This design was run with modified .lib files in place of the original ASAP7 PDK's. Gate delays, capacitances and power were changed (see the excerpt below), so these are not the results of the original ASAP7. The PDK's .lef, .gds and wire RC files are unchanged.

--- config.mk ---
export PLATFORM = asap7
export DESIGN_NAME = mem_ctrl_flat
export DESIGN_NICKNAME = d
export VERILOG_FILES = /design/src/rtl/mem_ctrl_if.sv /design/src/rtl/mem_ctrl.sv /design/src/flat_wrapper.sv
export SDC_FILE = /design/constraint.sdc
export NUM_CORES = 1
export LEC_CHECK = 0
export BUFFER_PORTS_ARGS = -buffer_cell BUFx2_ASAP7_75t_R
export CELL_PAD_IN_SITES_DETAIL_PLACEMENT = 1
export CELL_PAD_IN_SITES_GLOBAL_PLACEMENT = 1
export CORE_AREA = 1 1 27.5 27.7
export CORNER = TC
export CTS_BUF_LIST = BUFx8_ASAP7_75t_R BUFx16f_ASAP7_75t_R
export CTS_CLUSTER_DIAMETER = 20
export DETAILED_ROUTE_END_ITERATION = 8
export DIE_AREA = 0 0 28.5 28.7
export MAX_ROUTING_LAYER = M5
export PLACE_DENSITY = 0.57
export RECOVER_POWER = 100
export SKIP_CTS_REPAIR_TIMING = 1
export SLEW_MARGIN = 20
export SYNTH_ARGS = -nofsm -noshare
export SYNTH_HDL_FRONTEND = slang
export SYNTH_SLANG_ARGS = --single-unit
export TC_NLDM_LIB_FILES = /design/modified/asap7sc7p5t_AO_RVT_TT_nldm_211120.lib /design/modified/asap7sc7p5t_INVBUF_RVT_TT_nldm_220122.lib /design/modified/asap7sc7p5t_OA_RVT_TT_nldm_211120.lib /design/modified/asap7sc7p5t_SIMPLE_RVT_TT_nldm_211120.lib /design/modified/asap7sc7p5t_SEQ_RVT_TT_nldm_220123.lib
--- constraint.sdc ---
# times in ps, capacitances in fF
create_clock -name i_clk -period 735 [get_ports i_clk]
set_input_delay 147 -clock i_clk [delete_from_list [all_inputs] [get_ports i_clk]]
set_output_delay 147 -clock i_clk [all_outputs]
set_load 10 [all_outputs]
--- src/rtl/mem_ctrl_if.sv ---
// Bundle between the cpu memory channels, the controller and the single-port word memory.
interface mem_ctrl_if #(parameter int W = 32);
  logic         pc_clk;
  logic [W-1:0] pc;
  logic [W-1:0] read_inst;
  logic         load_clk;
  logic         load_en;
  logic [W-1:0] l_addr;
  logic [W-1:0] l_data;
  logic         store_clk;
  logic         store_en;
  logic [W-1:0] s_addr;
  logic [W-1:0] s_data;
  logic         busy;
  logic         err_overrun;
  logic         err_timeout;
  logic         mem_req;
  logic         mem_we;
  logic [W-1:0] mem_addr;
  logic [W-1:0] mem_wdata;
  logic         mem_ack;
  logic [W-1:0] mem_rdata;

  modport slave (
    input  pc_clk, pc, load_clk, load_en, l_addr, store_clk, store_en, s_addr, s_data,
           mem_ack, mem_rdata,
    output read_inst, l_data, busy, err_overrun, err_timeout,
           mem_req, mem_we, mem_addr, mem_wdata
  );

  modport master (
    output pc_clk, pc, load_clk, load_en, l_addr, store_clk, store_en, s_addr, s_data,
           mem_ack, mem_rdata,
    input  read_inst, l_data, busy, err_overrun, err_timeout,
           mem_req, mem_we, mem_addr, mem_wdata
  );
endinterface

--- src/rtl/mem_ctrl.sv ---
// Serialises fetch/load/store strobes onto one req/ack word memory, priority store > load > fetch;
// data visible 2 cycles after strobe at best. MEM_CTRL_TIMEOUT_EN bounds the ack wait to TIMEOUT_CYCLES.
module mem_ctrl #(
  parameter int W = 32
`ifdef MEM_CTRL_TIMEOUT_EN
  ,parameter int TIMEOUT_CYCLES = 255
`endif
) (
  input  logic      i_clk,
  input  logic      i_rst,
  mem_ctrl_if.slave io_bus
);

  typedef enum logic {S_IDLE, S_BUSY} state_t;
  typedef enum logic [1:0] {CH_FETCH, CH_LOAD, CH_STORE} chan_t;

  state_t       r_state;
  chan_t        r_chan;
  logic         r_pend_f;
  logic         r_pend_l;
  logic         r_pend_s;
  logic [W-1:0] r_pc;
  logic [W-1:0] r_laddr;
  logic [W-1:0] r_saddr;
  logic [W-1:0] r_sdata;
  logic         r_req;
  logic         r_we;
  logic [W-1:0] r_addr;
  logic [W-1:0] r_wdata;
  logic [W-1:0] r_inst;
  logic [W-1:0] r_ldata;
  logic         r_ovr;

  logic         w_stb_f;
  logic         w_stb_l;
  logic         w_stb_s;
  logic         w_ack;
  logic         w_tmo;
  logic         w_done;
  logic [W-1:0] w_rdata;
  logic [W-1:0] w_word_mask;

  assign w_stb_f     = io_bus.pc_clk;
  assign w_stb_l     = io_bus.load_clk & io_bus.load_en;
  assign w_stb_s     = io_bus.store_clk & io_bus.store_en;
  assign w_ack       = (r_state == S_BUSY) && io_bus.mem_ack;
  assign w_word_mask = ~W'(3);

`ifdef MEM_CTRL_TIMEOUT_EN
  // Counter spans 0..TIMEOUT_CYCLES-1; the edge after the last value gives up.
  localparam int CW = (TIMEOUT_CYCLES < 2) ? 1 : $clog2(TIMEOUT_CYCLES);
  localparam logic [CW-1:0] LAST = CW'(TIMEOUT_CYCLES - 1);

  logic [CW-1:0] r_wait;
  logic          r_tmo;

  assign w_tmo              = (r_state == S_BUSY) && !io_bus.mem_ack && (r_wait == LAST);
  assign w_rdata            = w_ack ? io_bus.mem_rdata : '1;
  assign io_bus.err_timeout = r_tmo;
`else
  assign w_tmo              = 1'b0;
  assign w_rdata            = io_bus.mem_rdata;
  assign io_bus.err_timeout = 1'b0;
`endif

  assign w_done = w_ack | w_tmo;

  // A strobe on a channel that is still pending (queued or in flight) is dropped.
  always_ff @(posedge i_clk) begin
    if (i_rst) begin
      r_pend_f <= 1'b0;
      r_pend_l <= 1'b0;
      r_pend_s <= 1'b0;
      r_pc     <= '0;
      r_laddr  <= '0;
      r_saddr  <= '0;
      r_sdata  <= '0;
      r_ovr    <= 1'b0;
    end else begin
      if (w_done && r_chan == CH_FETCH) r_pend_f <= 1'b0;
      if (w_done && r_chan == CH_LOAD)  r_pend_l <= 1'b0;
      if (w_done && r_chan == CH_STORE) r_pend_s <= 1'b0;
      if (w_stb_f && !r_pend_f) begin
        r_pend_f <= 1'b1;
        r_pc     <= io_bus.pc;
      end
      if (w_stb_l && !r_pend_l) begin
        r_pend_l <= 1'b1;
        r_laddr  <= io_bus.l_addr;
      end
      if (w_stb_s && !r_pend_s) begin
        r_pend_s <= 1'b1;
        r_saddr  <= io_bus.s_addr;
        r_sdata  <= io_bus.s_data;
      end
      if ((w_stb_f && r_pend_f) || (w_stb_l && r_pend_l) || (w_stb_s && r_pend_s))
        r_ovr <= 1'b1;
    end
  end

  always_ff @(posedge i_clk) begin
    if (i_rst) begin
      r_state <= S_IDLE;
      r_chan  <= CH_FETCH;
      r_req   <= 1'b0;
      r_we    <= 1'b0;
      r_addr  <= '0;
      r_wdata <= '0;
      r_inst  <= '0;
      r_ldata <= '0;
`ifdef MEM_CTRL_TIMEOUT_EN
      r_wait  <= '0;
      r_tmo   <= 1'b0;
`endif
    end else begin
      case (r_state)
        S_IDLE: begin
          if (r_pend_s || r_pend_l || r_pend_f) begin
            r_req   <= 1'b1;
            r_state <= S_BUSY;
`ifdef MEM_CTRL_TIMEOUT_EN
            r_wait  <= '0;
`endif
            if (r_pend_s) begin
              r_chan  <= CH_STORE;
              r_we    <= 1'b1;
              r_addr  <= r_saddr & w_word_mask;
              r_wdata <= r_sdata;
            end else if (r_pend_l) begin
              r_chan  <= CH_LOAD;
              r_we    <= 1'b0;
              r_addr  <= r_laddr & w_word_mask;
            end else begin
              r_chan  <= CH_FETCH;
              r_we    <= 1'b0;
              r_addr  <= r_pc & w_word_mask;
            end
          end
        end
        S_BUSY: begin
          if (w_done) begin
            r_req   <= 1'b0;
            r_state <= S_IDLE;
            if (r_chan == CH_LOAD)  r_ldata <= w_rdata;
            if (r_chan == CH_FETCH) r_inst  <= w_rdata;
`ifdef MEM_CTRL_TIMEOUT_EN
            if (w_tmo) r_tmo <= 1'b1;
`endif
          end
`ifdef MEM_CTRL_TIMEOUT_EN
          else begin
            r_wait <= r_wait + CW'(1);
          end
`endif
        end
      endcase
    end
  end

  assign io_bus.mem_req     = r_req;
  assign io_bus.mem_we      = r_we;
  assign io_bus.mem_addr    = r_addr;
  assign io_bus.mem_wdata   = r_wdata;
  assign io_bus.read_inst   = r_inst;
  assign io_bus.l_data      = r_ldata;
  assign io_bus.err_overrun = r_ovr;
  assign io_bus.busy        = r_pend_f | r_pend_l | r_pend_s | (r_state == S_BUSY);

endmodule

--- src/flat_wrapper.sv ---
// flat-port wrapper written by rule: the top's interface ports become plain ports
module mem_ctrl_flat 
#(
  parameter int W = 32

)
  (i_clk, i_rst, io_bus_pc_clk, io_bus_pc, io_bus_load_clk, io_bus_load_en, io_bus_l_addr, io_bus_store_clk, io_bus_store_en, io_bus_s_addr, io_bus_s_data, io_bus_mem_ack, io_bus_mem_rdata, io_bus_read_inst, io_bus_l_data, io_bus_busy, io_bus_err_overrun, io_bus_err_timeout, io_bus_mem_req, io_bus_mem_we, io_bus_mem_addr, io_bus_mem_wdata);
  mem_ctrl_if #(.W(W)) io_bus_i ();
  input  logic i_clk;
  input  logic i_rst;
  input wire logic [$bits(io_bus_i.pc_clk)-1:0] io_bus_pc_clk;
  input wire logic [$bits(io_bus_i.pc)-1:0] io_bus_pc;
  input wire logic [$bits(io_bus_i.load_clk)-1:0] io_bus_load_clk;
  input wire logic [$bits(io_bus_i.load_en)-1:0] io_bus_load_en;
  input wire logic [$bits(io_bus_i.l_addr)-1:0] io_bus_l_addr;
  input wire logic [$bits(io_bus_i.store_clk)-1:0] io_bus_store_clk;
  input wire logic [$bits(io_bus_i.store_en)-1:0] io_bus_store_en;
  input wire logic [$bits(io_bus_i.s_addr)-1:0] io_bus_s_addr;
  input wire logic [$bits(io_bus_i.s_data)-1:0] io_bus_s_data;
  input wire logic [$bits(io_bus_i.mem_ack)-1:0] io_bus_mem_ack;
  input wire logic [$bits(io_bus_i.mem_rdata)-1:0] io_bus_mem_rdata;
  output wire logic [$bits(io_bus_i.read_inst)-1:0] io_bus_read_inst;
  output wire logic [$bits(io_bus_i.l_data)-1:0] io_bus_l_data;
  output wire logic [$bits(io_bus_i.busy)-1:0] io_bus_busy;
  output wire logic [$bits(io_bus_i.err_overrun)-1:0] io_bus_err_overrun;
  output wire logic [$bits(io_bus_i.err_timeout)-1:0] io_bus_err_timeout;
  output wire logic [$bits(io_bus_i.mem_req)-1:0] io_bus_mem_req;
  output wire logic [$bits(io_bus_i.mem_we)-1:0] io_bus_mem_we;
  output wire logic [$bits(io_bus_i.mem_addr)-1:0] io_bus_mem_addr;
  output wire logic [$bits(io_bus_i.mem_wdata)-1:0] io_bus_mem_wdata;
  assign io_bus_i.pc_clk = io_bus_pc_clk;
  assign io_bus_i.pc = io_bus_pc;
  assign io_bus_i.load_clk = io_bus_load_clk;
  assign io_bus_i.load_en = io_bus_load_en;
  assign io_bus_i.l_addr = io_bus_l_addr;
  assign io_bus_i.store_clk = io_bus_store_clk;
  assign io_bus_i.store_en = io_bus_store_en;
  assign io_bus_i.s_addr = io_bus_s_addr;
  assign io_bus_i.s_data = io_bus_s_data;
  assign io_bus_i.mem_ack = io_bus_mem_ack;
  assign io_bus_i.mem_rdata = io_bus_mem_rdata;
  assign io_bus_read_inst = io_bus_i.read_inst;
  assign io_bus_l_data = io_bus_i.l_data;
  assign io_bus_busy = io_bus_i.busy;
  assign io_bus_err_overrun = io_bus_i.err_overrun;
  assign io_bus_err_timeout = io_bus_i.err_timeout;
  assign io_bus_mem_req = io_bus_i.mem_req;
  assign io_bus_mem_we = io_bus_i.mem_we;
  assign io_bus_mem_addr = io_bus_i.mem_addr;
  assign io_bus_mem_wdata = io_bus_i.mem_wdata;
  mem_ctrl #(.W(W)) u_core (.i_clk(i_clk), .i_rst(i_rst), .io_bus(io_bus_i));
endmodule
--- asap7_excerpts/config.mk ---
# Some lines of asap7/config.mk
# The design's config.mk overrides what is set with ?=.
export DONT_USE_CELLS          = *x1p*_ASAP7* *xp*_ASAP7*
export DONT_USE_CELLS          += SDF* ICG*
export IO_PLACER_H             ?= M4
export IO_PLACER_V             ?= M5
export MIN_ROUTING_LAYER       ?= M2
export MIN_CLK_ROUTING_LAYER   ?= M4
export MAX_ROUTING_LAYER       ?= M7
--- asap7_excerpts/tech.lef ---
# Some lines of asap7/lef/asap7_tech_1x_201209.lef
LAYER M2
  TYPE ROUTING ;
  DIRECTION HORIZONTAL ;
  WIDTH 0.018 ;
  PITCH 0.045 0.036 ;
END M2
LAYER M3
  TYPE ROUTING ;
  DIRECTION VERTICAL ;
  PITCH 0.036 ;
  WIDTH 0.018 ;
END M3
LAYER M4
  TYPE ROUTING ;
  DIRECTION HORIZONTAL ;
  PITCH 0.048 ;
  WIDTH 0.024 ;
END M4
LAYER M5
  TYPE ROUTING ;
  DIRECTION VERTICAL ;
  PITCH 0.048 ;
  WIDTH 0.024 ;
END M5
LAYER M6
  TYPE ROUTING ;
  DIRECTION HORIZONTAL ;
  PITCH 0.064 ;
  WIDTH 0.032 ;
END M6
LAYER M7
  TYPE ROUTING ;
  DIRECTION VERTICAL ;
  PITCH 0.064 ;
  WIDTH 0.032 ;
  TYPE ROUTING ;
  DIRECTION VERTICAL ;
END M7
# Some lines of asap7/lef/asap7sc7p5t_28_R_1x_220121a.lef
SITE asap7sc7p5t
  CLASS CORE ;
  SIZE 0.054 BY 0.270 ;
END asap7sc7p5t
--- asap7_excerpts/setRC.tcl ---
# Some lines of asap7/setRC.tcl
# kohm/um and fF/um, for estimates until the routed wires are extracted.
set_layer_rc -layer M2 -resistance 4.62311E-02 -capacitance 1.84542E-01
set_layer_rc -layer M3 -resistance 3.63251E-02 -capacitance 1.53955E-01
set_layer_rc -layer M4 -resistance 2.03083E-02 -capacitance 1.89434E-01
set_layer_rc -layer M5 -resistance 1.93005E-02 -capacitance 1.71593E-01
set_layer_rc -layer M6 -resistance 1.18619E-02 -capacitance 1.76146E-01
set_layer_rc -layer M7 -resistance 1.25311E-02 -capacitance 1.47030E-01
set_wire_rc -signal -resistance 3.23151E-02 -capacitance 1.73323E-01
set_wire_rc -clock -resistance 5.13971E-02 -capacitance 1.44549E-01
--- asap7_excerpts/modified/cells.lib ---
/* Modified .lib (not the original ASAP7 values) */
/* Excerpt of the modified library that the flow read. Cells: for some kinds of gate, the type with
   the most total area after synthesis (run 1). Some cells of the worst setup path after synthesis
   (run 1) are included. Delay tables are given for some arcs of that path, cut to the rows and
   columns near its slews and loads. Further tables are examples, with their first few index points
   only. Units and nominal conditions, the same in each file, are given once. Everything else is
   left out. */
/* /design/modified/asap7sc7p5t_AO_RVT_TT_nldm_211120.lib (modified) */
library (asap7sc7p5t_AO_RVT_TT_nldm_211120) {
  delay_model : table_lookup;
  capacitive_load_unit (1,ff);
  leakage_power_unit : "1pW";
  time_unit : "1ps";
  voltage_unit : "1V";
  nom_voltage : 0.7;
  lu_table_template (delay_template_7x7_x1) {
    variable_1 : input_net_transition;
    variable_2 : total_output_net_capacitance;
  }
  cell (AO21x1_ASAP7_75t_R) {
    area : 0.08748;
    leakage_power () {
      value : 192.919;
    }
    pin (Y) {
      direction : output;
      function : "(A1 * A2) + (B)";
      max_capacitance : 46.08;
      timing () {
        related_pin : "A1";
        timing_sense : positive_unate;
        timing_type : combinational;
        cell_rise (delay_template_7x7_x1) {
          index_1 ("5, 10, 20");
          index_2 ("0.72, 1.44, 2.88");
          values ( \
            "14.3042, 17.1118, 22.2134", \
            "15.2547, 18.0609, 23.1578", \
            "17.0006, 19.8098, 24.9171" \
          );
        }
      }
    }
    pin (A1) {
      direction : input;
      capacitance : 0.539344;
      rise_capacitance : 0.539344;
      fall_capacitance : 0.531055;
    }
    pin (A2) {
      direction : input;
      capacitance : 0.552919;
      rise_capacitance : 0.552919;
      fall_capacitance : 0.552522;
    }
    pin (B) {
      direction : input;
      capacitance : 0.553615;
      rise_capacitance : 0.547575;
      fall_capacitance : 0.553615;
    }
  }
}
/* /design/modified/asap7sc7p5t_INVBUF_RVT_TT_nldm_220122.lib (modified) */
library (asap7sc7p5t_INVBUF_RVT_TT_nldm_211120) {
  lu_table_template (delay_template_7x7_x1) {
    variable_1 : input_net_transition;
    variable_2 : total_output_net_capacitance;
  }
  cell (BUFx2_ASAP7_75t_R) {
    area : 0.0729;
    leakage_power () {
      value : 178.718;
    }
    pin (Y) {
      direction : output;
      function : "A";
      max_capacitance : 92.16;
      timing () {
        related_pin : "A";
        timing_sense : positive_unate;
        timing_type : combinational;
        cell_rise (delay_template_7x7_x1) {
          index_1 ("20, 40");
          index_2 ("1.44, 2.88, 5.76");
          values ( \
            "25.0947, 28.8319, 35.6347", \
            "31.2209, 35.0752, 41.9489" \
          );
        }
      }
    }
    pin (A) {
      direction : input;
      capacitance : 0.598392;
      rise_capacitance : 0.598392;
      fall_capacitance : 0.598338;
    }
  }
  cell (BUFx4f_ASAP7_75t_R) {
    area : 0.11664;
    pin (Y) {
      direction : output;
      function : "A";
      max_capacitance : 184.32;
      timing () {
        related_pin : "A";
        timing_sense : positive_unate;
        timing_type : combinational;
        cell_rise (delay_template_7x7_x1) {
          index_1 ("20, 40, 80");
          index_2 ("2.88, 5.76, 11.52");
          values ( \
            "24.2347, 27.9476, 34.7417", \
            "30.0064, 33.8358, 40.7164", \
            "37.9334, 41.8429, 48.7264" \
          );
        }
      }
    }
    pin (A) {
      direction : input;
      capacitance : 1.12469;
      rise_capacitance : 1.12469;
      fall_capacitance : 1.1242;
    }
  }
  cell (INVx1_ASAP7_75t_R) {
    area : 0.04374;
    leakage_power () {
      value : 59.8558;
    }
    pin (Y) {
      direction : output;
      function : "!A";
      max_capacitance : 46.08;
      timing () {
        related_pin : "A";
        timing_sense : negative_unate;
        timing_type : combinational;
        cell_rise (delay_template_7x7_x1) {
          index_1 ("5, 10, 20");
          index_2 ("0.72, 1.44");
          values ( \
            "7.87415, 11.219", \
            "9.91727, 13.2421", \
            "13.2162, 17.4062" \
          );
        }
      }
    }
    pin (A) {
      direction : input;
      capacitance : 0.51454;
      rise_capacitance : 0.51454;
      fall_capacitance : 0.514307;
    }
  }
}
/* /design/modified/asap7sc7p5t_OA_RVT_TT_nldm_211120.lib (modified) */
library (asap7sc7p5t_OA_RVT_TT_nldm_211120) {
  lu_table_template (delay_template_7x7_x1) {
    variable_1 : input_net_transition;
    variable_2 : total_output_net_capacitance;
  }
  power_lut_template (power_template_7x7_x1) {
    variable_1 : input_transition_time;
    variable_2 : total_output_net_capacitance;
  }
  cell (OA211x2_ASAP7_75t_R) {
    area : 0.11664;
    leakage_power () {
      value : 259.851;
    }
    pin (Y) {
      direction : output;
      function : "(A1 * B * C) + (A2 * B * C)";
      max_capacitance : 92.16;
      timing () {
        related_pin : "A1";
        timing_sense : positive_unate;
        timing_type : combinational;
        cell_rise (delay_template_7x7_x1) {
          index_1 ("5, 10, 20");
          index_2 ("1.44, 2.88");
          values ( \
            "25.5282, 29.5909", \
            "26.8955, 30.9633", \
            "29.8989, 33.952" \
          );
        }
      }
      internal_power () {
        related_pin : "C";
        when : "(!A1 * A2 * B)";
        rise_power (power_template_7x7_x1) {
          index_1 ("5, 10, 20");
          index_2 ("1.44, 2.88, 5.76");
          values ( \
            "0.304693, 0.314701, 0.327489", \
            "0.301502, 0.311736, 0.325401", \
            "0.299229, 0.308678, 0.321522" \
          );
        }
      }
    }
    pin (A1) {
      direction : input;
      capacitance : 0.444164;
      rise_capacitance : 0.439642;
      fall_capacitance : 0.444164;
    }
    pin (A2) {
      direction : input;
      capacitance : 0.470386;
      rise_capacitance : 0.470152;
      fall_capacitance : 0.470386;
    }
    pin (B) {
      direction : input;
      capacitance : 0.358369;
      rise_capacitance : 0.358369;
      fall_capacitance : 0.35267;
    }
    pin (C) {
      direction : input;
      capacitance : 0.368053;
      rise_capacitance : 0.368053;
      fall_capacitance : 0.360229;
    }
  }
}
/* /design/modified/asap7sc7p5t_SIMPLE_RVT_TT_nldm_211120.lib (modified) */
library (asap7sc7p5t_SIMPLE_RVT_TT_nldm_211120) {
  lu_table_template (delay_template_7x7_x1) {
    variable_1 : input_net_transition;
    variable_2 : total_output_net_capacitance;
  }
  power_lut_template (power_template_7x7_x1) {
    variable_1 : input_transition_time;
    variable_2 : total_output_net_capacitance;
  }
  cell (AND3x1_ASAP7_75t_R) {
    area : 0.08748;
    leakage_power () {
      value : 104.79;
    }
    pin (Y) {
      direction : output;
      function : "(A * B * C)";
      max_capacitance : 46.08;
      timing () {
        related_pin : "B";
        timing_sense : positive_unate;
        timing_type : combinational;
        cell_rise (delay_template_7x7_x1) {
          index_1 ("20, 40, 80");
          index_2 ("1.44, 2.88");
          values ( \
            "32.486, 39.4449", \
            "36.829, 43.894", \
            "43.1609, 50.3586" \
          );
        }
      }
    }
    pin (A) {
      direction : input;
      capacitance : 0.731296;
      rise_capacitance : 0.730486;
      fall_capacitance : 0.731296;
    }
    pin (B) {
      direction : input;
      capacitance : 0.685739;
      rise_capacitance : 0.685739;
      fall_capacitance : 0.670965;
    }
    pin (C) {
      direction : input;
      capacitance : 0.68484;
      rise_capacitance : 0.68484;
      fall_capacitance : 0.668703;
    }
  }
  cell (NAND2x1_ASAP7_75t_R) {
    area : 0.08748;
    leakage_power () {
      value : 100.359;
    }
    pin (Y) {
      direction : output;
      function : "(!A) + (!B)";
      max_capacitance : 46.08;
      timing () {
        related_pin : "B";
        timing_sense : negative_unate;
        timing_type : combinational;
        cell_fall (delay_template_7x7_x1) {
          index_1 ("20, 40");
          index_2 ("5.76, 11.52");
          values ( \
            "26.2455, 42.8022", \
            "33.0822, 49.8284" \
          );
        }
      }
      internal_power () {
        related_pin : "B";
        rise_power (power_template_7x7_x1) {
          index_1 ("5, 10, 20");
          index_2 ("0.72, 1.44");
          values ( \
            "0.22104, 0.229833", \
            "0.212344, 0.219233", \
            "0.203742, 0.208984" \
          );
        }
      }
    }
    pin (A) {
      direction : input;
      capacitance : 0.940674;
      rise_capacitance : 0.940674;
      fall_capacitance : 0.906272;
    }
    pin (B) {
      direction : input;
      capacitance : 0.940814;
      rise_capacitance : 0.939401;
      fall_capacitance : 0.940814;
    }
  }
  cell (NOR2x1_ASAP7_75t_R) {
    area : 0.08748;
    leakage_power () {
      value : 89.4485;
    }
    pin (Y) {
      direction : output;
      function : "(!A * !B)";
      max_capacitance : 46.08;
      timing () {
        related_pin : "A";
        timing_sense : negative_unate;
        timing_type : combinational;
        cell_rise (delay_template_7x7_x1) {
          index_1 ("5, 10, 20");
          index_2 ("0.72, 1.44, 2.88");
          values ( \
            "9.4011, 12.243, 17.8417", \
            "10.9242, 13.7885, 19.4163", \
            "13.3423, 16.5296, 22.1876" \
          );
        }
      }
    }
    pin (A) {
      direction : input;
      capacitance : 1.01137;
      rise_capacitance : 0.97338;
      fall_capacitance : 1.01137;
    }
    pin (B) {
      direction : input;
      capacitance : 1.02735;
      rise_capacitance : 1.02735;
      fall_capacitance : 1.02486;
    }
  }
  cell (OR3x1_ASAP7_75t_R) {
    area : 0.08748;
    leakage_power () {
      value : 162.01;
    }
    pin (Y) {
      direction : output;
      function : "(A) + (B) + (C)";
      max_capacitance : 46.08;
      timing () {
        related_pin : "A";
        timing_sense : positive_unate;
        timing_type : combinational;
        cell_rise (delay_template_7x7_x1) {
          index_1 ("5, 10, 20");
          index_2 ("0.72, 1.44, 2.88");
          values ( \
            "11.1759, 13.7466, 18.6318", \
            "12.5835, 15.1493, 20.0422", \
            "14.9985, 17.5705, 22.4688" \
          );
        }
      }
    }
    pin (A) {
      direction : input;
      capacitance : 0.644745;
      rise_capacitance : 0.644745;
      fall_capacitance : 0.642459;
    }
    pin (B) {
      direction : input;
      capacitance : 0.602838;
      rise_capacitance : 0.5905;
      fall_capacitance : 0.602838;
    }
    pin (C) {
      direction : input;
      capacitance : 0.603149;
      rise_capacitance : 0.589661;
      fall_capacitance : 0.603149;
    }
  }
  cell (TIELOx1_ASAP7_75t_R) {
    area : 0.04374;
    leakage_power () {
      value : 3.06284;
    }
    pin (L) {
      direction : output;
      function : "0";
    }
  }
}
/* /design/modified/asap7sc7p5t_SEQ_RVT_TT_nldm_220123.lib (modified) */
library (asap7sc7p5t_SEQ_RVT_TT_nldm_220123) {
  lu_table_template (delay_template_7x7) {
    variable_1 : input_net_transition;
    variable_2 : total_output_net_capacitance;
  }
  power_lut_template (passive_power_template_7x1) {
    variable_1 : input_transition_time;
  }
  cell (DFFHQNx1_ASAP7_75t_R) {
    area : 0.2916;
    leakage_power () {
      value : 215.953;
    }
    pin (QN) {
      direction : output;
      function : "IQN";
      max_capacitance : 46.08;
      timing () {
        related_pin : "CLK";
        timing_sense : non_unate;
        timing_type : rising_edge;
        cell_rise (delay_template_7x7) {
          index_1 ("5, 10, 20");
          index_2 ("2.88, 5.76, 11.52");
          values ( \
            "81.782, 100.013, 132.393", \
            "84.1561, 102.385, 134.765", \
            "88.6206, 106.851, 139.23" \
          );
        }
      }
    }
    pin (CLK) {
      direction : input;
      capacitance : 0.398778;
      rise_capacitance : 0.398552;
      fall_capacitance : 0.398778;
      internal_power () {
        when : "(!D * !QN)";
        fall_power (passive_power_template_7x1) {
          index_1 ("5, 10");
          values ( \
            "0.74025, 0.735822" \
          );
        }
      }
    }
    pin (D) {
      direction : input;
      capacitance : 0.46941;
      rise_capacitance : 0.46941;
      fall_capacitance : 0.466793;
    }
    ff (IQN,IQNN) {
      clocked_on : "CLK";
      next_state : "!D";
    }
  }
}
(results with the modified .lib)
# --- After elaboration in Yosys (flattened, before gate mapping) ---
# Cells that the tools add are included.
totals:
  inputBits: 168
  out_inout_bits: 133
  register_bits: 265
  word_cells: 69
classes:
  reduce_logical: 26
  n_mux: 17
  eq_ne: 4
  bitwise: 6
ops:
  columns: ["operator", "n"]
  rows:
  - ["32-bit two-way mux", 2]
  - ["1-bit two-way mux", 12]
  - ["1-bit logical AND", 10]
  - ["3-bit AND reduction", 3]
  - ["2-bit nonzero test", 3]
  - ["1-bit logical OR", 4]
  - ["1-bit case mux with 2 select lines", 2]
  - ["2-bit AND reduction", 2]
  - ["1-bit zero test", 3]
  - ["1-bit OR", 3]
  - ["1-bit AND", 2]
  - ["2-bit by 1-bit equality test with 1-bit output, second input constant", 1]
  - ["2-bit equality test, second input constant", 1]
  - ["2-bit zero test", 1]
  - ["2-bit two-way mux", 1]
  - ["2-bit by 1-bit inequality test with 1-bit output, second input constant", 1]
  - ["2-bit inequality test, second input constant", 1]
  - ["1-bit inverter", 1]

# --- Longest topological paths before layout ---
# Gate-level depths: netlist (run 1).
depth:
  ltp_word: 4
  ltp_mapped: 7
  depth_no_buf: 4

# --- Least setup slack after synthesis (run 1) ---
# Ideal clock, no wire load.
synth_path:
  path_kind: "register -> output"
  from: "reg u_core.r_pend_l"
  to: "out io_bus_busy"
  setup_slack_ps: 339.8
  t_required_ps: 588.0
  path_stages_with_launch: 5
  arrival_time_ps: 248.2
  path_buffers: 2
  cell_sequence: "DFFHQNx1 -> BUFx4f -> BUFx2 -> AND3x1 -> NAND2x1"
synth_between:
  elab_chain_cells: 3
synth_rtl:
  columns: ["element", "line", "rtl"]
  rows:
  - ["from (decl)", "mem_ctrl.sv:20", "logic r_pend_l;"]
  - ["from (signal assigned)", "mem_ctrl.sv:72", "r_pend_l <= 1'b0;"]
  - ["from (signal assigned)", "mem_ctrl.sv:81", "if (w_done && r_chan == CH_LOAD) r_pend_l <= 1'b0;"]
  - ["from (signal assigned)", "mem_ctrl.sv:88", "r_pend_l <= 1'b1;"]
  - ["1-bit OR (3 in series)", "mem_ctrl.sv:167", "assign io_bus.busy = r_pend_f | r_pend_l | r_pend_s | (r_state == S_BUSY);"]
  - ["to (decl)", "flat_wrapper.sv:24", "output wire logic [$bits(io_bus_i.busy)-1:0] io_bus_busy;"]
# Every way passes these cells.

# --- Worst setup path after layout (run 1) ---
layout_path:
  from: "reg u_core.r_pend_s"
  to: "reg u_core.r_sdata[0]"
layout_between:
  elab_chain_cells: 2
layout_rtl:
  columns: ["element", "line", "rtl"]
  rows:
  - ["from (decl)", "mem_ctrl.sv:21", "logic r_pend_s;"]
  - ["from (signal assigned)", "mem_ctrl.sv:73", "r_pend_s <= 1'b0;"]
  - ["from (signal assigned)", "mem_ctrl.sv:82", "if (w_done && r_chan == CH_STORE) r_pend_s <= 1'b0;"]
  - ["from (signal assigned)", "mem_ctrl.sv:92", "r_pend_s <= 1'b1;"]
  - ["1-bit zero test", "mem_ctrl.sv:91", "if (w_stb_s && !r_pend_s) begin"]
  - ["1-bit logical AND", "mem_ctrl.sv:91", null]
  - ["to (signal assigned)", "mem_ctrl.sv:94", "r_sdata <= io_bus.s_data;"]
  - ["to (decl)", "mem_ctrl.sv:25", "logic [W-1:0] r_sdata;"]
# Every way passes these cells.
# A chain may end at the register's enable or synchronous reset.

# --- Cells and area after synthesis (run 1), for the excerpt's cell types ---
synth_cells_by_type:
  columns: ["lib_cell", "n", "area_um2"]
  rows:
  - ["DFFHQNx1", 256, 74.650]
  - ["OA211x2", 248, 28.927]
  - ["NAND2x1", 223, 19.508]
  - ["BUFx2", 247, 18.006]
  - ["INVx1", 164, 7.173]
  - ["AO21x1", 63, 5.511]
  - ["AND3x1", 31, 2.712]
  - ["NOR2x1", 31, 2.712]
  - ["OR3x1", 30, 2.624]
  - ["BUFx4f", 2, 0.233]
  - ["TIELOx1", 1, 0.044]
  - ["types not in the excerpt (15)", 94, 11.154]
  - ["total", 1390, 173.254]

# --- Cell delays on the worst setup path before layout (run 1) ---
# Ideal clock, no wire load.
synth_launch:
  path_kind: "register -> output"
  launch_clk_at_ps: 0.0
synth_arcs:
  columns: ["lib_cell", "pins", "edge_in_out", "in_slew_ps", "output_load_fF", "cell_delay_ps"]
  rows:
  - ["DFFHQNx1", "CLK->QN", "rise->rise", 0.0, 4.78, 91.4]
  - ["BUFx4f", "A->Y", "rise->rise", 72.2, 7.54, 42.4]
  - ["BUFx2", "A->Y", "rise->rise", 25.0, 5.54, 36.7]
  - ["AND3x1", "B->Y", "rise->rise", 31.8, 1.87, 37.2]
  - ["NAND2x1", "B->Y", "rise->fall", 25.8, 10.00, 40.5]
synth_path_end:
  arrival_time_ps: 248.2
  t_required_ps: 588.0
  setup_slack_ps: 339.8

(results with the modified .lib)
==> impl_metrics.tcl, run 1 <==
set metrics [dict create \
    status "finished, violations left" \
    violations "max-slew violations" \
    synth_most_common_cell "DFFHQNx1" \
    preCtsSetupSlack_ps 221 \
    syn_inst 1390 \
    maxCapViolCount 0 \
    insertedDiodeCount 0 \
    die_area_um2 818 \
    placed_cell_area_um2 177 \
    overflow 0 \
    slew_viol_final 139 \
    vias 11046 \
    clock_latency_ps 103 \
    p_per_area_mw_per_mm2 6450 \
    synth_seq_area_share_pct 43.1 \
    netlist_area_um2 173 \
    numCtsBuffers 16 \
    synth_cell_types 26 \
    max_freq_mhz 1620 \
    fin_crit_ps 617 \
    hpwlAfterDp_um 2830 \
    wl_um 4150 \
    synth_top_area_share_pct 43.1 \
    grt_pass1_wl_um 6200 \
    dr.pass1.iters 4 \
    h-tree-depth 1 \
    dr_wl_m3_um 1840 \
    yosysWarnings 1 \
    initial_utilization_pct 24.7 \
    slew_headroom_pct -28.9 \
    setup_violations 0 \
    clk_pin_slew_ps 19 \
    fp.dieW_um 28.5 \
    crit_fanout 63 \
    syn_avg_cell_area_um2 0.125 \
    core_um2 700 \
    synth-main-ff-cell "DFFHQNx1" \
    yosys-top-cells-area "DFFHQNx1, OA211x2, NAND2x1" \
    drive_gt1_share_pct 42.2 \
    startpoint_type "flop" \
    cts.sinks 256 \
    grt_max_degree 132 \
    final_cell_area_um2 183 \
    ioPinCount 301 \
    holdWs_ps 60.7 \
    yosysTopAreaCell "DFFHQNx1" \
    wl_m2_um 1790 \
    dr_wl_m4_um 291 \
    clockRootBuffer "BUFx8" \
    worstMarginPinSlew_ps 412 \
    clock_skew_ps 11.3 \
    rows 98 \
    utilization_pct 26.2 \
    synth_seq_cells 256 \
    fin_nets 1567 \
    worstSetupEndpointType "flop" \
    clk_path_buf_depth 3 \
    via_per_inst 6.67 \
    critPathRequiredTime_ps 816 \
    max-vdd-ir-drop_mv 2.52 \
    hold_path.class "in2reg" \
    p_leak_nw 195 \
    drc 0 \
    setup_slack_ps 118 \
    tritoncts "done" \
    min_period_over_period_pct 84.0 \
    tns_ps 0 \
    grt_pass1_vias 10533 \
    ant_nets 0 \
    cp.arrival_ps 699 \
    die_y_um 28.7 \
    worst-setup-path-type "reg2reg" \
    drtIter0Drc 236 \
    port_buffers 291 \
    track_usage_pct 7.69 \
    synth_commonest_cells "DFFHQNx1, OA211x2, BUFx2, NAND2x1, INVx1" \
    syn_to_final_growth_pct 5.90 \
    place.gp.congestion 0.560 \
    wl_per_cell_um 2.51 \
    async_reset_ff_share_pct 0 \
    rsz0062_at_grt "false" \
    hold_viol_final 0 \
]
## where the power goes
group / switching, mW / total [mW] / internal (mW)
clock: 0.146 / 0.313 / 0.166
combinational: 0.143 / 0.264 / 0.121
sequential: 0.0165 / 0.607 / 0.591
total: 0.306 / 1.18 / 0.878
## final timing paths
path	from	endpoint	slack, ps	cells past startpoint
worst max-delay path	u_core.r_pend_s	u_core.r_sdata[0]	118	4
worst min-delay path	i_rst	u_core.r_pend_l	61	2
worst max register to register	u_core.r_pend_s	u_core.r_sdata[0]	118	4
worst min register to register	u_core.io_bus.mem_req	u_core.io_bus.mem_req	67	1
## through the flow
| step | total power, mW | instances |
|---|---|---|
| after global placement | 0.890 | 1620 |
| after global routing | 1.22 | 1655 |
| final | 1.18 | 1655 |
| after detailed placement | 0.891 | 1622 |
| after floorplan | 0.873 | 1392 |
| after CTS | 1.19 | 1650 |
## layout by cell type, fill, tap and decap left out, drive strengths merged, types with 3 or more instances in the layout
master / instances
AND2: 6
AND3: 31
AO21: 63
AOI21: 3
BUF: 329
DFFHQN: 256
INV: 173
NAND2: 224
NOR2: 31
OA21: 3
OA211: 248
OR3: 30
TIELO: 3
## registers in the layout, summed over array words and instances (netlist names)
register and count:
u_core.io_bus.mem_addr 30, u_core.r_saddr 30, u_core.io_bus.mem_wdata 32, u_core.r_pc 30
u_core.r_laddr 30, u_core.r_pend_f 1, u_core.r_pend_s 1, u_core.io_bus.err_overrun 1
u_core.r_sdata 32, u_core.io_bus.read_inst 32, u_core.r_pend_l 1, u_core.r_state 1
u_core.r_chan 2, u_core.io_bus.mem_req 1, u_core.io_bus.l_data 32
## critical path, stage by stage, from the launching register on
cell	delay, ps
DFFHQNx3	103
BUFx2	90
NAND2x1	224
BUFx6f	79
OA211x2	50
## final cells by class
cell class                 count  area (um2)
clock buffer                  19        5.37
clock inverter                 9        1.22
fill                        3612         517
inverter                     166        7.32
multi-input combinational    646        64.1
sequential                   256        74.7
tie                            3       0.131
tap                          246        7.17
timing repair buffer         310        23.4
## logic make-up (layout without fill, tap and decap cells)
family / count (synthesis) / after routing / synth area share, %
flip-flops: 256 / 256 / 43.1
AND/OR/NAND/NOR: 326 / 326 / 16.7
other: 1 / 3 / 0.0252
AO/OA/AOI/OAI: 320 / 320 / 20.5
buffers and inverters: 487 / 504 / 19.7
## routing by layer
layer	vias up	global-route usage, %	part of all wire, %
M1	4345	-	-
M2	6008	13.9	43
M3	503	11.2	44
M4	190	2.02	7.0
M5	0	1.85	5.4
M6	0	-	0
M7	-	-	0
Power figures use the tool's default switching activity.
==> run 2: changes to the inputs <==
--- a/config.mk
+++ b/config.mk
@@ -15,7 +15,7 @@
 export DETAILED_ROUTE_END_ITERATION = 8
 export DIE_AREA = 0 0 28.5 28.7
 export MAX_ROUTING_LAYER = M5
-export PLACE_DENSITY = 0.57
+export PLACE_DENSITY = 0.59
 export RECOVER_POWER = 100
 export SKIP_CTS_REPAIR_TIMING = 1
 export SLEW_MARGIN = 20
==> constraint.sdc (replaced) <==
# times in ps, capacitances in fF
create_clock -name i_clk -period 500 [get_ports i_clk]
set_input_delay 100 -clock i_clk [delete_from_list [all_inputs] [get_ports i_clk]]
set_output_delay 100 -clock i_clk [all_outputs]
set_load 10 [all_outputs]
(results with the modified .lib)
==> impl_metrics.tcl, run 2 (same netlist as run 1, synthesis figures left out) <==
set metrics [dict create \
    status "finished, violations left" \
    violations "max-slew violations" \
    crit_fanout 32 \
    layout_common_cells "BUFx2, DFFHQNx1, OA211x2, NAND2x1, INVx1" \
    final_common_cell "BUFx2" \
    hold_viol_final 0 \
    fin_crit_ps 455 \
    die_y_um 28.7 \
    ioPinCount 301 \
    clockRootBuffer "BUFx8" \
    critPathBufInv 1 \
    port_buffers 291 \
    p_comb_share_pct 22.7 \
    internal_power_mw 1.25 \
    rsz0062_at_grt "false" \
    grt_pass1_vias 10616 \
    wl_per_cell_um 2.47 \
    worstSetupEndpointType "flop" \
    maxCapViolCount 0 \
    die_area_um2 818 \
    cts.sinks 256 \
    drive_gt1_share_pct 42.6 \
    drc 0 \
    crit_family "simple AND/OR/NAND/NOR gates" \
    numCtsBuffers 15 \
    tns_ps 0 \
    preCtsSetupSlack_ps 108 \
    drtIter0Drc 192 \
    insertedDiodeCount 0 \
    wl_um 4090 \
    clockPowerShare_pct 24.3 \
    grt_pass1_wl_um 6100 \
    setup_slack_ps 45.2 \
    overflow 0 \
    dr.pass1.iters 4 \
    tritoncts "done" \
    swShare_pct 25.9 \
    max-vdd-ir-drop_mv 2.74 \
    core_um2 700 \
    worst-setup-path-type "reg2reg" \
    rows 98 \
    clock_latency_ps 99 \
    cpMaxStageDelayCell "NAND2x1" \
    clk_path_buf_depth 3 \
    max_freq_mhz 2200 \
    h-tree-depth 1 \
    via_per_inst 6.65 \
    cpMostUsedCell "NAND2x1" \
    syn_to_final_growth_pct 5.68 \
    worstMarginPinSlew_ps 345 \
    ant_nets 0 \
    setup_violations 0 \
    hold_path.class "in2reg" \
    clock_skew_ps 8.40 \
    critPathRequiredTime_ps 589 \
    place.gp.congestion 0.547 \
    cp.arrival_ps 544 \
    slew_viol_final 61 \
    crit_chain "NAND2x1 -> BUFx3 -> NAND2x1 -> OA211x2" \
    grt_max_degree 125 \
    min_period_over_period_pct 91.0 \
    vias 11007 \
    p_leak_nw 194 \
    seqPwrFrac_pct 52.9 \
    fp.dieW_um 28.5 \
    hpwlAfterDp_um 2850 \
    clk_pin_slew_ps 18 \
    fin_nets 1570 \
    slowest_delay_ps 160 \
    slew_headroom_pct -7.81 \
    net-switching-power_mw 0.438 \
    initial_utilization_pct 24.7 \
    p_per_area_mw_per_mm2 9240 \
    track_usage_pct 7.58 \
    startpoint_type "flop" \
]
run 2: cell count changes in the layout (fill, tap and decap cells not counted), moves of 2 or more:
| cell | change |
|---|---|
| BUFx6f | +4 |
| CKINVDCx5p33 | +2 |
| BUFx2 | -2 |
| INVx2 | +2 |
| BUFx16f | -3 |
| INVx1 | -3 |
| BUFx3 | +3 |
run 2: metal layers:
metal / GRT usage [%] / wire length (um)
M3: 11.2 / 1870
M7: - / 0
M5: 1.88 / 221
M6: - / 0
M2: 13.4 / 1700
M4: 2.05 / 301
run 2: worst paths after layout:
kind / from / end / slack, ps / cells after the start
setup reg to reg: u_core.r_pend_s / u_core.r_saddr[5] / 45 / 4
hold / removal: i_rst / u_core.r_pend_l / 17 / 2
setup / recovery: u_core.r_pend_s / u_core.r_saddr[5] / 45 / 4
hold reg to reg: u_core.io_bus.mem_req / u_core.io_bus.mem_req / 66 / 1
run 2: through the flow:
stage,total power [mW],hold slack (ps),std cells,util [%],instance area [um2]
finish,1.69,17.4,1656,26.2,183
global route,1.74,10.0,1656,26.2,183
CTS,1.71,8.80,1655,26.2,183
detailed placement,1.31,67.2,1630,25.4,178
global placement,1.31,66.8,1630,25.4,178
floorplan,1.28,63.8,1392,-,173
run 2: power by group through the flow:
stage | registers (mW) | clock network (mW) | logic [mW]
final | 0.895 | 0.412 | 0.385
after global routing | 0.896 | 0.440 | 0.403
after CTS | 0.896 | 0.423 | 0.388
after detailed placement | 0.924 | 0 | 0.387
after global placement | 0.924 | 0 | 0.385
after floorplan | 0.919 | 0 | 0.363
run 2: final cells by class:
cell class	instances	area (um2)
fill	3600	517
sequential	256	74.7
timing repair buffer	314	23.8
clock buffer	16	4.55
inverter	166	7.32
clock inverter	9	1.15
multi-input combinational	646	64.3
tie	3	0.131
tap	246	7.17
==> run 3: changes to the inputs <==
==> constraint.sdc (replaced) <==
# times in ps, capacitances in fF
create_clock -name i_clk -period 500 [get_ports i_clk]
set_input_delay 100 -clock i_clk [delete_from_list [all_inputs] [get_ports i_clk]]
set_output_delay 100 -clock i_clk [all_outputs]
set_load 1 [all_outputs]
(results with the modified .lib)
==> impl_metrics.tcl, run 3 (same netlist as run 1, synthesis figures left out) <==
set metrics [dict create \
    status "finished, violations left" \
    violations "max-slew violations" \
    p_leak_nw 194 \
    fin_nets 1572 \
    wl_um 4140 \
    grt_pass1_wl_um 6210 \
    cpMaxStageDelayCell "DFFHQNx3" \
    critPathRequiredTime_ps 576 \
    vias 11075 \
    wl_per_cell_um 2.50 \
    power.total_mw 1.60 \
    hold_viol_final 0 \
    slew_headroom_pct -3.64 \
    startpoint_type "flop" \
    min_period_over_period_pct 86.2 \
    rsz0062_at_grt "false" \
    final_common_cell "BUFx2" \
    layout_common_cells "BUFx2, DFFHQNx1, OA211x2, NAND2x1, INVx1" \
    ioPinCount 301 \
    cts.sinks 256 \
    slew_viol_final 31 \
    initial_utilization_pct 24.7 \
    maxCapViolCount 0 \
    max-vdd-ir-drop_mv 2.83 \
    dr.pass1.iters 4 \
    hold_depth 2 \
    worst-setup-path-type "reg2reg" \
    clk_path_buf_depth 3 \
    via_per_inst 6.69 \
    syn_to_final_growth_pct 5.51 \
    die_y_um 28.7 \
    fill_cells 3627 \
    r2r-start "u_core.r_pend_s" \
    insertedDiodeCount 0 \
    die_area_um2 818 \
    clock_skew_ps 7.78 \
    hold_path.class "in2reg" \
    p_per_area_mw_per_mm2 8770 \
    worstSetupEndpointType "flop" \
    drtIter0Drc 215 \
    fp.dieW_um 28.5 \
    drive_gt1_share_pct 42.6 \
    crit_family "flip-flops" \
    setup_violations 0 \
    clock_latency_ps 97 \
    slowest_delay_ps 139 \
    ant_nets 0 \
    endpoint "u_core.io_bus.mem_wdata[11]" \
    worstMarginPinSlew_ps 332 \
    drc 0 \
    cp.arrival_ps 507 \
    rows 98 \
    r2r_end "u_core.io_bus.mem_wdata[11]" \
    clk_pin_slew_ps 19 \
    rrSetupSlack_ps 69 \
    track_usage_pct 7.69 \
    port_buffers 291 \
    grt_max_degree 145 \
    clockRootBuffer "BUFx8" \
    critPathBufInv 1 \
    place.gp.congestion 0.553 \
    numCtsBuffers 15 \
    tns_ps 0 \
    grt_pass1_vias 10709 \
    crit_fanout 65 \
    crit_chain "INVx1 -> AND2x2 -> OA211x2" \
    h-tree-depth 1 \
    preCtsSetupSlack_ps 91.3 \
    tritoncts "done" \
    setup_slack_ps 69.2 \
    overflow 0 \
    crit_cells 3 \
    critPathLaunch "u_core.r_pend_s" \
    hpwlAfterDp_um 2860 \
    max_freq_mhz 2320 \
    r2r_cells 3 \
    core_um2 700 \
    fin_crit_ps 431 \
]
==> run 3: worst min-delay path by stage <==
stage	to	slack, ps	from
detailed placement	u_core.io_bus.mem_req	67	u_core.io_bus.mem_req
floorplan	u_core.io_bus.mem_req	64	u_core.io_bus.mem_req
finish	u_core.r_pend_l	17	i_rst
global placement	u_core.io_bus.mem_req	67	u_core.io_bus.mem_req
CTS	u_core.r_pend_l	10	i_rst
global route	u_core.r_pend_l	10	i_rst
==> run 3: cell type report <==
class	instances	area (um2)	area share, %
Sequential cell	256	74.7	40.9
Multi-Input combinational cell	646	64.3	35.2
Timing Repair Buffer	316	23.9	13.1
Inverter	166	7.32	4.00
Tap cell	246	7.17	3.92
Clock buffer	18	4.90	2.68
Clock inverter	5	0.292	0.160
Tie cell	3	0.131	0.0718
==> run 3: where the power goes <==
group	switching, mW	leakage [nW]	internal [mW]	total (mW)
Clock	0.194	10.2	0.214	0.409
Sequential	0.0263	54.1	0.869	0.896
Combinational	0.122	129	0.176	0.298
==> run 3: stage by stage <==
stage	area, um2	hold slack (ps)	instances	utilization, %
detailed placement	178	66.7	1631	25.4
global placement	178	66.6	1631	25.4
floorplan	173	63.8	1392	-
global route	183	10.4	1656	26.1
CTS	183	10.4	1654	26.1
finish	183	17.4	1656	26.1
==> run 3: metal layers <==
metal	track usage [%]	vias to the layer above	wire (um)
M7	-	-	0
M2	13.6	6010	1720
M5	1.78	0	218
M4	2.05	184	311
M6	-	0	0
M1	-	4350	-
M3	11.5	531	1890
